===== src/rtl/gf2m8_pkg.sv =====
// GF(2^8) field constants and the reduced product over p(x)=0x11D.
// Shared by the lane multiplier and its core.
package gf2m8_pkg;

  localparam logic [8:0] GF_POLY  = 9'h11D;
  localparam logic [7:0] GF_ALPHA = 8'h02;
  localparam logic [7:0] GF_ONE   = 8'h01;

  function automatic logic [7:0] gf_mul(
    input logic [7:0] a,
    input logic [7:0] b
  );
    logic [14:0] p;
    p = '0;
    for (int i = 0; i < 8; i++)
      if (b[i]) p = p ^ (15'(a) << i);
    // fold bits 14..8 back down through the field polynomial
    for (int i = 14; i >= 8; i--)
      if (p[i]) p = p ^ (15'(GF_POLY) << (i - 8));
    return p[7:0];
  endfunction

endpackage


===== src/rtl/gf2m8_mul_core.sv =====
// Single combinational GF(2^8) multiply.
// No tables and no state.
module gf2m8_mul_core
  import gf2m8_pkg::*;
(
  input  logic [7:0] a,
  input  logic [7:0] b,
  output logic [7:0] p
);

  assign p = gf_mul(a, b);

endmodule


===== src/rtl/gf2m8_mul_lanes.sv =====
// LANES GF(2^8) products of shared x, registered behind ena.
// GF2M8_MUL_PIPE2_EN adds an operand stage (latency 2).
module gf2m8_mul_lanes
  import gf2m8_pkg::*;
#(
  parameter int LANES = 5
) (
  input  logic                 clk,
  input  logic                 rstn,
  input  logic                 ena,
  input  logic [7:0]           x,
  input  logic [8*LANES-1:0]   y,
  output logic [8*LANES-1:0]   z
);

  logic [7:0]         xs;
  logic [8*LANES-1:0] ys;
  logic [8*LANES-1:0] prod;
  logic               cap;

`ifdef GF2M8_MUL_PIPE2_EN
  logic ena_d;

  always_ff @(posedge clk) begin
    if (!rstn) begin
      xs    <= '0;
      ys    <= '0;
      ena_d <= 1'b0;
    end else begin
      if (ena) begin
        xs <= x;
        ys <= y;
      end
      ena_d <= ena;
    end
  end

  assign cap = ena_d;
`else
  assign xs  = x;
  assign ys  = y;
  assign cap = ena;
`endif

  for (genvar i = 0; i < LANES; i++) begin : g_lane
    gf2m8_mul_core u_core (
      .a (xs),
      .b (ys[8*i +: 8]),
      .p (prod[8*i +: 8])
    );
  end

  always_ff @(posedge clk) begin
    if (!rstn)
      z <= '0;
    else if (cap)
      z <= prod;
  end

endmodule


===== config.mk =====
export PLATFORM = asap7
export DESIGN_NAME = gf2m8_mul_lanes
export DESIGN_NICKNAME = d
export VERILOG_FILES = /design/src/rtl/gf2m8_pkg.sv /design/src/rtl/gf2m8_mul_core.sv /design/src/rtl/gf2m8_mul_lanes.sv
export SDC_FILE = /design/constraint.sdc
export NUM_CORES = 1
export LEC_CHECK = 0
export BUFFER_PORTS_ARGS = -buffer_cell BUFx2_ASAP7_75t_R
export CAP_MARGIN = 20
export CELL_PAD_IN_SITES_DETAIL_PLACEMENT = 0
export CELL_PAD_IN_SITES_GLOBAL_PLACEMENT = 1
export CORE_AREA = 1 1 15.8 17.5
export CORNER = BC
export CTS_BUF_LIST = BUFx2_ASAP7_75t_R
export DETAILED_ROUTE_END_ITERATION = 7
export DIE_AREA = 0 0 16.8 18.5
export PLACE_DENSITY_LB_ADDON = 0.12
export SLEW_MARGIN = 25
export SYNTH_ARGS = -nofsm -noshare
export SYNTH_HDL_FRONTEND = slang
export SYNTH_HIERARCHICAL = 1
export SYNTH_MINIMUM_KEEP_SIZE = 0
export SYNTH_SLANG_ARGS = --single-unit

===== constraint.sdc =====
# times in ps, capacitances in fF
create_clock -name clk -period 350 [get_ports clk]
set_input_delay 35 -clock clk [delete_from_list [all_inputs] [get_ports clk]]
set_output_delay 35 -clock clk [all_outputs]
set_load 0.5 [all_outputs]

==> results of run 1 <==
-- power by group --
part | total (mW) | switching, mW | leakage [nW] | internal (mW)
Sequential | 0.321 | 0.0412 | 6.48 | 0.279
Clock | 0.0947 | 0.0691 | 0.409 | 0.0256
Combinational | 1.33 | 0.475 | 103 | 0.856
Total | 1.75 | 0.586 | 110 | 1.16
-- cell usage after synthesis, drive strengths merged --
library cell,instances
NOR2,40
AND3,5
OA21,40
AO21,10
INV,55
NAND2,65
BUF,73
DFFHQN,40
XNOR2,360
XOR2,5
AND2,300
-- per-layer routing --
| metal | vias to the layer above | GRT usage (%) | wire length (um) | part of all wire [%] |
|---|---|---|---|---|
| M1 | 2810 | - | - | - |
| M2 | 3815 | 19.0 | 855 | 42 |
| M3 | 161 | 17.6 | 1050 | 51 |
| M4 | 49 | 1.21 | 85 | 4.1 |
| M5 | 0 | 2.04 | 62 | 3.0 |
| M6 | 0 | 0 | 0 | 0 |
| M7 | - | 0 | 0 | 0 |
-- worst max-delay path, cell delays in order --
cell	delay [ps]
BUFx2	43
AND2x2	30
XNOR2x1	18
XNOR2x1	18
XNOR2x1	20
XNOR2x1	21
XNOR2x1	25
XNOR2x1	21
AND2x2	16
OA21x2	15
-- cells by family (layout without fill, tap and decap cells) --
kind of cell	after synthesis	in the layout	share of synthesized area (%)
DFF	40	40	9.31
and+or+nand+nor	410	410	29.6
xor gates and xnor gates	365	365	48.1
buffers and inverters	128	167	9.02
AOI/OAI and AO/OA	50	50	3.96
-- final cells by class --
type                    count  area [um^2]
fillers                  1396          110
multi-input cells         825          102
flip-flops and latches     40         11.7
repair buffers            104         8.25
well taps                 120         3.50
inverters                  55         2.41
clock inverters             3        0.467
clock buffers               5        0.365
-- final timing paths --
check	startpoint	endpoint	slack (ps)	depth (start not counted)
setup reg to reg	z[12]$_SDFFE_PN0P_	z[12]$_SDFFE_PN0P_	272	2
hold / removal	y[0]	z[0]$_SDFFE_PN0P_	39	5
hold reg to reg	z[31]$_SDFFE_PN0P_	z[31]$_SDFFE_PN0P_	50	2
setup / recovery	x[3]	z[24]$_SDFFE_PN0P_	102	10
-- per-stage QoR --
stage / util, % / cells / area (um^2) / hold slack [ps]
3_5_place_dp: 53.6 / 1144 / 128 / 49.2
3_3_place_gp: 53.6 / 1144 / 128 / 49.1
4_1_cts: 54.0 / 1152 / 129 / 38.0
5_1_grt: 54.0 / 1152 / 129 / 37.3
6_report: 54.0 / 1152 / 129 / 38.9
2_1_floorplan: - / 993 / 125 / 48.0
==> run summary, run 1 <==
status -> complete, no violations
Mapped Area -> 125 um^2
Hold Buf Count CTS -> 0
post-layout min period -> 248 ps
antenna fix cells -> 0
largest net degree at the start of global routing -> 41
Detailed Route WL -> 2050 um
number of global-route vias before repair -> 6588
register area share after synthesis -> 9.31%
leading cell type in the layout, fill and taps excluded -> AND2x2
DRC Markers -> 0
WS Path Type -> input port to flop
PD cells -> 13500 nW/um^2
synth warn -> 37
Max clock buf depth -> 2
Max Freq -> 4020 MHz
postcts setup bufs -> 0
first-pass GRT wire length -> 3340 um
top cell type's share of synthesized area -> 30.7%
Slew headroom -> 60.4%
port buffer count -> 90
area grow syn2layout -> 2.95%
Netlist cell types -> 15
GP Congestion -> 0.538
via/cell ratio -> 5.93
post-DP HPWL -> 1520 um
Clock transition at path regs -> 35 ps
All-Layer GR Usage -> 8.25%
drt wl/cell -> 1.78 um
die height -> 18.5 um
Slew Viols, Final -> 0
crit start category -> input port
syn nets -> 1044
Nets -> 1082
PnR worst setup slack -> 102 ps
Layout Skew -> 0 ps
Via Count -> 6835
setup TNS -> 0 ps
largest registers -> z: 40 flops
number of flip-flops under the largest register name -> 40
Max-Cap Viols -> 0
Design Power -> 1.75 mW
Final Hold Vio Count -> 0
share of post-route cells with drive strength above 1 -> 67.5%
Remaining Overflow, GRT -> 0
Seq cells post-synth -> 40
Routed Antenna Nets -> 0
RSZ-0062 raised after global routing -> no
core area -> 239 um^2
CP Capture Type -> flop
starting density of the core -> 52.4%
most frequent cells in the layout -> AND2x2 (280), XNOR2x2 (240), XNOR2x1 (120), BUFx2 (95), NAND2x1 (65)
required time of the worst setup path -> 383 ps
Leak -> 110 nW
Top reg by flops -> z
Gate Count Post-Synth -> 993
I/O pin cnt -> 91
Worst-Margin Slew -> 127 ps
period utilization -> 71.0%
H-tree depth -> 2
Iter 0 DRT Violations -> 92
clock sinks -> 40
critical path peak fanout -> 35
Avg Inst Size Synth -> 0.126 um^2
IR Drop Worst-Case VDD -> 4.05 mV
final setup vio count -> 0
Worst-Skew Late Latency -> 43 ps
die width -> 16.8 um
die area -> 311 um^2
Synth area leader -> XNOR2x2
CTS Buf Count -> 5
Hold Path Class -> input port to flop
synth top area cells -> XNOR2x2 (31%), AND2x2 (20%), XNOR2x1 (17%)
1st-pass router iterations -> 3
clock root cell -> BUFx2
Site Rows -> 60
Critical Path AT -> 282 ps
post-cts resize count -> 0
CTS tree -> done
Place WS -> 56.2 ps
Note: power is estimated with default switching activity, not from simulation.
==> inputs of run 2 (changes only) <==
--- a/config.mk
+++ b/config.mk
@@ -5,15 +5,16 @@
 export SDC_FILE = /design/constraint.sdc
 export NUM_CORES = 1
 export LEC_CHECK = 0
+export ABC_AREA = 1
 export BUFFER_PORTS_ARGS = -buffer_cell BUFx2_ASAP7_75t_R
 export CAP_MARGIN = 20
 export CELL_PAD_IN_SITES_DETAIL_PLACEMENT = 0
 export CELL_PAD_IN_SITES_GLOBAL_PLACEMENT = 1
-export CORE_AREA = 1 1 15.8 17.5
+export CORE_AREA = 1 1 17.7 19.5
 export CORNER = BC
 export CTS_BUF_LIST = BUFx2_ASAP7_75t_R
 export DETAILED_ROUTE_END_ITERATION = 7
-export DIE_AREA = 0 0 16.8 18.5
+export DIE_AREA = 0 0 18.7 20.5
 export PLACE_DENSITY_LB_ADDON = 0.12
 export SLEW_MARGIN = 25
 export SYNTH_ARGS = -nofsm -noshare
==> constraint.sdc (replaced) <==
# times in ps, capacitances in fF
create_clock -name clk -period 240 [get_ports clk]
set_input_delay 24 -clock clk [delete_from_list [all_inputs] [get_ports clk]]
set_output_delay 24 -clock clk [all_outputs]
set_load 0.5 [all_outputs]
==> run 2 against run 1 <==
Non-clock buffer count up 183. Sequential power increased by 14%. Sequential cell count unchanged. Register-to-register slack got worse by 120 ps. Die area is 23% higher. Combinational power grew 92%. Cell count grew 30%. Critical path type unchanged. Sequential share of layout area is 2.2 points lower. Utilization is 2.2 points higher. Highest routed layer unchanged. First-iteration DRC count shrank 29%.
==> run summary, run 2 <==
Top reg by flops -> z
ys flop type -> DFFHQNx1
stages on the worst setup path -> 13
Mapped Area -> 153 um^2
Sw Share -> 42.9%
drt wl/cell -> 1.78 um
RSZ-0062 raised after global routing -> no
Netlist cell types -> 25
kind of cell adding the most delay to the critical path -> XOR/XNOR gates
Synth area leader -> XOR2x2
Final Hold Vio Count -> 0
top cell type's share of synthesized area -> 21.5%
most frequent cells in the layout -> NAND2x1 (250), XOR2x2 (205), BUFx3 (160), BUFx2 (96)
CP Capture Type -> flop
leading cell type in the layout, fill and taps excluded -> NAND2x1
antenna fix cells -> 0
register area share after synthesis -> 7.61%
share of post-route cells with drive strength above 1 -> 55.3%
# placed instances -> 1494
critical-path cell list -> BUFx2, BUFx6f, NAND2x2, XOR2x2, XOR2x1, XOR2x1, XOR2x1, XOR2x1, INVx2, OAI21x1, NAND2x2, NOR2x2, NOR2x2
die height -> 20.5 um
IR Drop Worst-Case VDD -> 9.36 mV
I/O pin cnt -> 91
Hold Buf Count CTS -> 0
Post-synth top cells -> NAND2x1 (250), XOR2x2 (205), OAI21x1 (85), XOR2x1 (85), NOR2x2 (80)
Critical Path AT -> 258 ps
Comb pwr share -> 83.6%
Via Count -> 9017
Reg2Reg Depth -> 3
die width -> 18.7 um
Remaining Overflow, GRT -> 0
WL M3 -> 1390 um
first-pass GRT wire length -> 4390 um
Avg Inst Size Synth -> 0.131 um^2
DR WL M4 -> 107 um
Leak -> 131 nW
Max Freq -> 4490 MHz
WS Path Type -> input port to flop
CTS tree -> done
crit start category -> input port
post-DP HPWL -> 2300 um
synth top area cells -> XOR2x2 (21%), NAND2x1 (14%), XOR2x1 (9.7%)
Pint -> 1.74 mW
critical path peak fanout -> 14
port buffer count -> 90
area grow syn2layout -> 11.9%
Async S/R FF share, synth -> 0%
period utilization -> 92.8%
syn nets -> 1216
clock power share -> 4.4%
H-tree depth -> 2
number of global-route vias before repair -> 8966
Post-Place Cell Area -> 171 um^2
Worst-Margin Slew -> 106 ps
Nets -> 1416
Iter 0 DRT Violations -> 65
hold path depth -> 3
number of flip-flops under the largest register name -> 40
PD cells -> 17800 nW/um^2
core area -> 305 um^2
largest net degree at the start of global routing -> 41
Worst-Skew Late Latency -> 43 ps
post-layout min period -> 223 ps
Site Rows -> 68
M2 wire length -> 1110 um
post-cts resize count -> 0
required time of the worst setup path -> 275 ps
Clock transition at path regs -> 27 ps
post-route non-filler standard cell count -> 1502
Slew Viols, Final -> 0
clock sinks -> 40
slowest CP cell -> XOR2x1
DRC Markers -> 0
crit-path most repeated cell -> XOR2x1
synth warn -> 37
Max-Cap Viols -> 0
clock root cell -> BUFx2
Layout Skew -> 0 ps
Hold Path Class -> input port to flop
Routed Antenna Nets -> 0
Detailed Route WL -> 2680 um
sw power -> 1.31 mW
GP Congestion -> 0.549
starting density of the core -> 50.2%
final setup vio count -> 0
All-Layer GR Usage -> 8.97%
largest registers -> z: 40 flops
CTS Buf Count -> 5
Slew headroom -> 66.8%
Seq pwr share -> 12.0%
Crit path largest cell delay -> 26 ps
via/cell ratio -> 6.00
CP bufs+invs -> 3
Final Hold Slack -> 7.06 ps
Non-Filler Cell Area, Final -> 171 um^2
Seq cells post-synth -> 40
postcts setup bufs -> 0
Gate Count Post-Synth -> 1165
Design Power -> 3.05 mW
die area -> 383 um^2
final core utilization -> 56.1%
Max clock buf depth -> 2
most numerous cell in the Yosys netlist -> NAND2x1
status -> complete, no violations
1st-pass router iterations -> 3
## run 2: kinds of logic after synthesis
logic type      Yosys count  share of synthesized area (%)
flops                    40                           7.61
buf+inv                 160                           10.2
simple gates            480                           34.3
xor+xnor                360                           38.5
compound gates          125                           9.42
## run 2: path summary, 6_finish.rpt
check             slack, ps                 end                from
setup / recovery         17  z[35]$_SDFFE_PN0P_                x[7]
hold / removal            7   z[0]$_SDFFE_PN0P_                rstn
setup reg to reg        157  z[27]$_SDFFE_PN0P_  z[27]$_SDFFE_PN0P_
hold reg to reg          48   z[7]$_SDFFE_PN0P_   z[7]$_SDFFE_PN0P_
## run 2: worst register-to-register path: stages, from the launching register on
cell and delay (ps):
DFFHQNx1 43, INVx1 13, OAI21x1 13, NOR2x2 9
## run 2: through the flow
step / setup TNS (ps) / setup WS, ps
finish: 0 / 17.2
global route: 0 / 15.1
CTS: 0 / 23.2
floorplan: 0 / 15.4
global placement: -878 / -29.1
detailed placement: -936 / -31.0
## run 2: power groups by stage
| stage | logic (mW) | registers, mW | clock network [mW] |
|---|---|---|---|
| global route | 2.65 | 0.370 | 0.148 |
| floorplan | 2.25 | 0.376 | 0 |
| finish | 2.55 | 0.367 | 0.133 |
| CTS | 2.57 | 0.367 | 0.139 |
| detailed placement | 2.57 | 0.378 | 0 |
| global placement | 2.56 | 0.377 | 0 |
## run 2: cell type report
class                   count  area, um^2
multi-input cells         965         126
clock buffers               6       0.437
flip-flops and latches     40        11.7
inverters                  66        3.40
clock inverters             2       0.131
well taps                 136        3.97
fillers                  1757         134
repair buffers            287        26.0
## run 2: per-layer routing
metal  share of wire, %  vias to the layer above  global-route usage (%)
M7                    0                        -                       0
M6                    0                        0                       0
M5                  2.2                        0                    1.69
M4                  4.0                       47                    1.60
M3                   52                      196                    19.2
M2                   42                     5012                    20.7
M1                    -                     3762                       -
==> inputs of run 3 (changes only) <==
--- a/config.mk
+++ b/config.mk
@@ -10,11 +10,11 @@
 export CAP_MARGIN = 20
 export CELL_PAD_IN_SITES_DETAIL_PLACEMENT = 0
 export CELL_PAD_IN_SITES_GLOBAL_PLACEMENT = 1
-export CORE_AREA = 1 1 17.7 19.5
+export CORE_AREA = 1 1 17.2 19
 export CORNER = BC
 export CTS_BUF_LIST = BUFx2_ASAP7_75t_R
 export DETAILED_ROUTE_END_ITERATION = 7
-export DIE_AREA = 0 0 18.7 20.5
+export DIE_AREA = 0 0 18.2 20
 export PLACE_DENSITY_LB_ADDON = 0.12
 export SLEW_MARGIN = 25
 export SYNTH_ARGS = -nofsm -noshare
==> constraint.sdc (replaced) <==
# times in ps, capacitances in fF
create_clock -name clk -period 270 [get_ports clk]
set_input_delay 27 -clock clk [delete_from_list [all_inputs] [get_ports clk]]
set_output_delay 27 -clock clk [all_outputs]
set_load 0.5 [all_outputs]
==> run 3 against run 2 <==
First-iteration DRC count grew 63%. Cell count fell by 8.0%. Global-route usage about the same. Worst setup slack better by 25 ps. Critical path depth is 1 lower. Sequential share of layout area increased by 0.45 points. Utilization is 0.28 points lower. Final area down 6.2%. Register-to-register slack better by 33 ps. Combinational power shrank 14%. Sequential cell count stayed put. Clock-buffer cell count fell by 1. Critical endpoint unchanged. Largest cell class unchanged. Highest routed layer unchanged.
==> run summary, run 3 (synthesized netlist as in run 2, its figures left out) <==
status -> complete, no violations
1st-pass router iterations -> 3
most frequent cells in the layout -> NAND2x1 (250), XOR2x2 (205), BUFx2 (95), OAI21x1 (85), XOR2x1 (85)
Max Freq -> 4390 MHz
Routed Antenna Nets -> 0
largest net degree at the start of global routing -> 41
required time of the worst setup path -> 305 ps
Sw Share -> 43.7%
clock root cell -> BUFx2
PnR worst setup slack -> 42.2 ps
area grow syn2layout -> 4.94%
port buffer count -> 90
PD cells -> 16400 nW/um^2
share of post-route cells with drive strength above 1 -> 51.2%
die width -> 18.2 um
Via Count -> 8677
sw power -> 1.15 mW
CP Capture Type -> flop
DRC Markers -> 0
Crit path largest cell delay -> 32 ps
crit-path most repeated cell -> XOR2x1
IR Drop Worst-Case VDD -> 5.80 mV
GP Congestion -> 0.546
H-tree depth -> 2
Pint -> 1.48 mW
RSZ-0062 raised after global routing -> no
All-Layer GR Usage -> 8.97%
die height -> 20 um
Clock transition at path regs -> 29 ps
M2 wire length -> 1030 um
Slew headroom -> 59.0%
number of global-route vias before repair -> 8538
die area -> 364 um^2
post-layout min period -> 228 ps
period utilization -> 84.4%
number of flip-flops under the largest register name -> 40
Max-Cap Viols -> 0
critical-path cell list -> BUFx2, BUFx6f, NAND2x2, XOR2x2, XOR2x1, XOR2x1, XOR2x1, XOR2x1, NAND3x1, NAND2x2, NOR2x2, NOR2x2
Leak -> 122 nW
Nets -> 1301
antenna fix cells -> 0
Site Rows -> 66
via/cell ratio -> 6.28
I/O pin cnt -> 91
Top reg by flops -> z
Layout Skew -> 0 ps
CTS Buf Count -> 5
Slew Viols, Final -> 0
Max clock buf depth -> 2
kind of cell adding the most delay to the critical path -> XOR/XNOR gates
Hold Path Class -> input port to flop
Detailed Route WL -> 2550 um
clock power share -> 4.4%
slowest CP cell -> XOR2x2
largest registers -> z: 40 flops
crit start category -> input port
Final Hold Vio Count -> 0
leading cell type in the layout, fill and taps excluded -> NAND2x1
DR WL M4 -> 123 um
critical path peak fanout -> 17
Worst-Margin Slew -> 131 ps
Comb pwr share -> 83.2%
Hold Buf Count CTS -> 0
CTS tree -> done
final core utilization -> 55.9%
Place WS -> -1.36 ps
Iter 0 DRT Violations -> 106
drt wl/cell -> 1.84 um
core area -> 288 um^2
clock sinks -> 40
post-cts resize count -> 0
Remaining Overflow, GRT -> 0
postcts setup bufs -> 0
first-pass GRT wire length -> 4250 um
post-DP HPWL -> 2120 um
Seq pwr share -> 12.4%
WL M3 -> 1340 um
starting density of the core -> 53.2%
Worst-Skew Late Latency -> 43 ps
final setup vio count -> 0
WS Path Type -> input port to flop
fill count -> 1620
Critical Path AT -> 263 ps
CP bufs+invs -> 2
run 3: per-stage QoR:
step	area, um^2	power, mW	TNS (ps)	std cells	hold WS (ps)
final	161	2.63	0	1382	11.8
after global routing	161	2.73	0	1382	10.6
after floorplan	153	2.34	0	1165	46.1
after detailed placement	160	2.54	-4.57	1375	47.8
after CTS	161	2.65	0	1382	10.2
after global placement	160	2.53	-2.09	1375	47.4
run 3: final timing paths:
check	startpoint	end	slack (ps)	cells past startpoint
worst max register to register	z[20]$_SDFFE_PN0P_	z[20]$_SDFFE_PN0P_	190	3
worst min-delay path	rstn	z[0]$_SDFFE_PN0P_	12	3
worst min register to register	z[7]$_SDFFE_PN0P_	z[7]$_SDFFE_PN0P_	49	3
worst max-delay path	x[7]	z[35]$_SDFFE_PN0P_	42	12
run 3: metal layers:
metal | share of wire, % | up-vias | GRT usage [%]
M6 | 0 | 0 | 0
M7 | 0 | - | 0
M5 | 2.1 | 0 | 1.55
M2 | 40 | 4866 | 20.8
M4 | 4.8 | 45 | 1.78
M1 | - | 3546 | -
M3 | 53 | 220 | 19.1
run 3: layout make-up:
| cell class | count | area, um^2 | area share (%) |
|---|---|---|---|
| clock inverters | 2 | 0.146 | 0.0907 |
| multi-input cells | 965 | 126 | 78.3 |
| flip-flops and latches | 40 | 11.7 | 7.26 |
| clock buffers | 5 | 0.365 | 0.227 |
| repair buffers | 172 | 15.4 | 9.60 |
| inverters | 66 | 3.40 | 2.11 |
| well taps | 132 | 3.85 | 2.39 |
run 3: power groups by stage:
stage / registers, mW / clock network, mW / logic (mW)
final: 0.326 / 0.117 / 2.19
after floorplan: 0.334 / 0 / 2.00
after global routing: 0.328 / 0.127 / 2.27
after CTS: 0.326 / 0.119 / 2.21
after global placement: 0.335 / 0 / 2.20
after detailed placement: 0.335 / 0 / 2.20
run 3: tightest hold or removal path: cells and delay by family:
family                 cells  cell delay (ps)
buffers and inverters      1               22
AO/OA/AOI/OAI              1               11
AND/OR/NAND/NOR            1                6
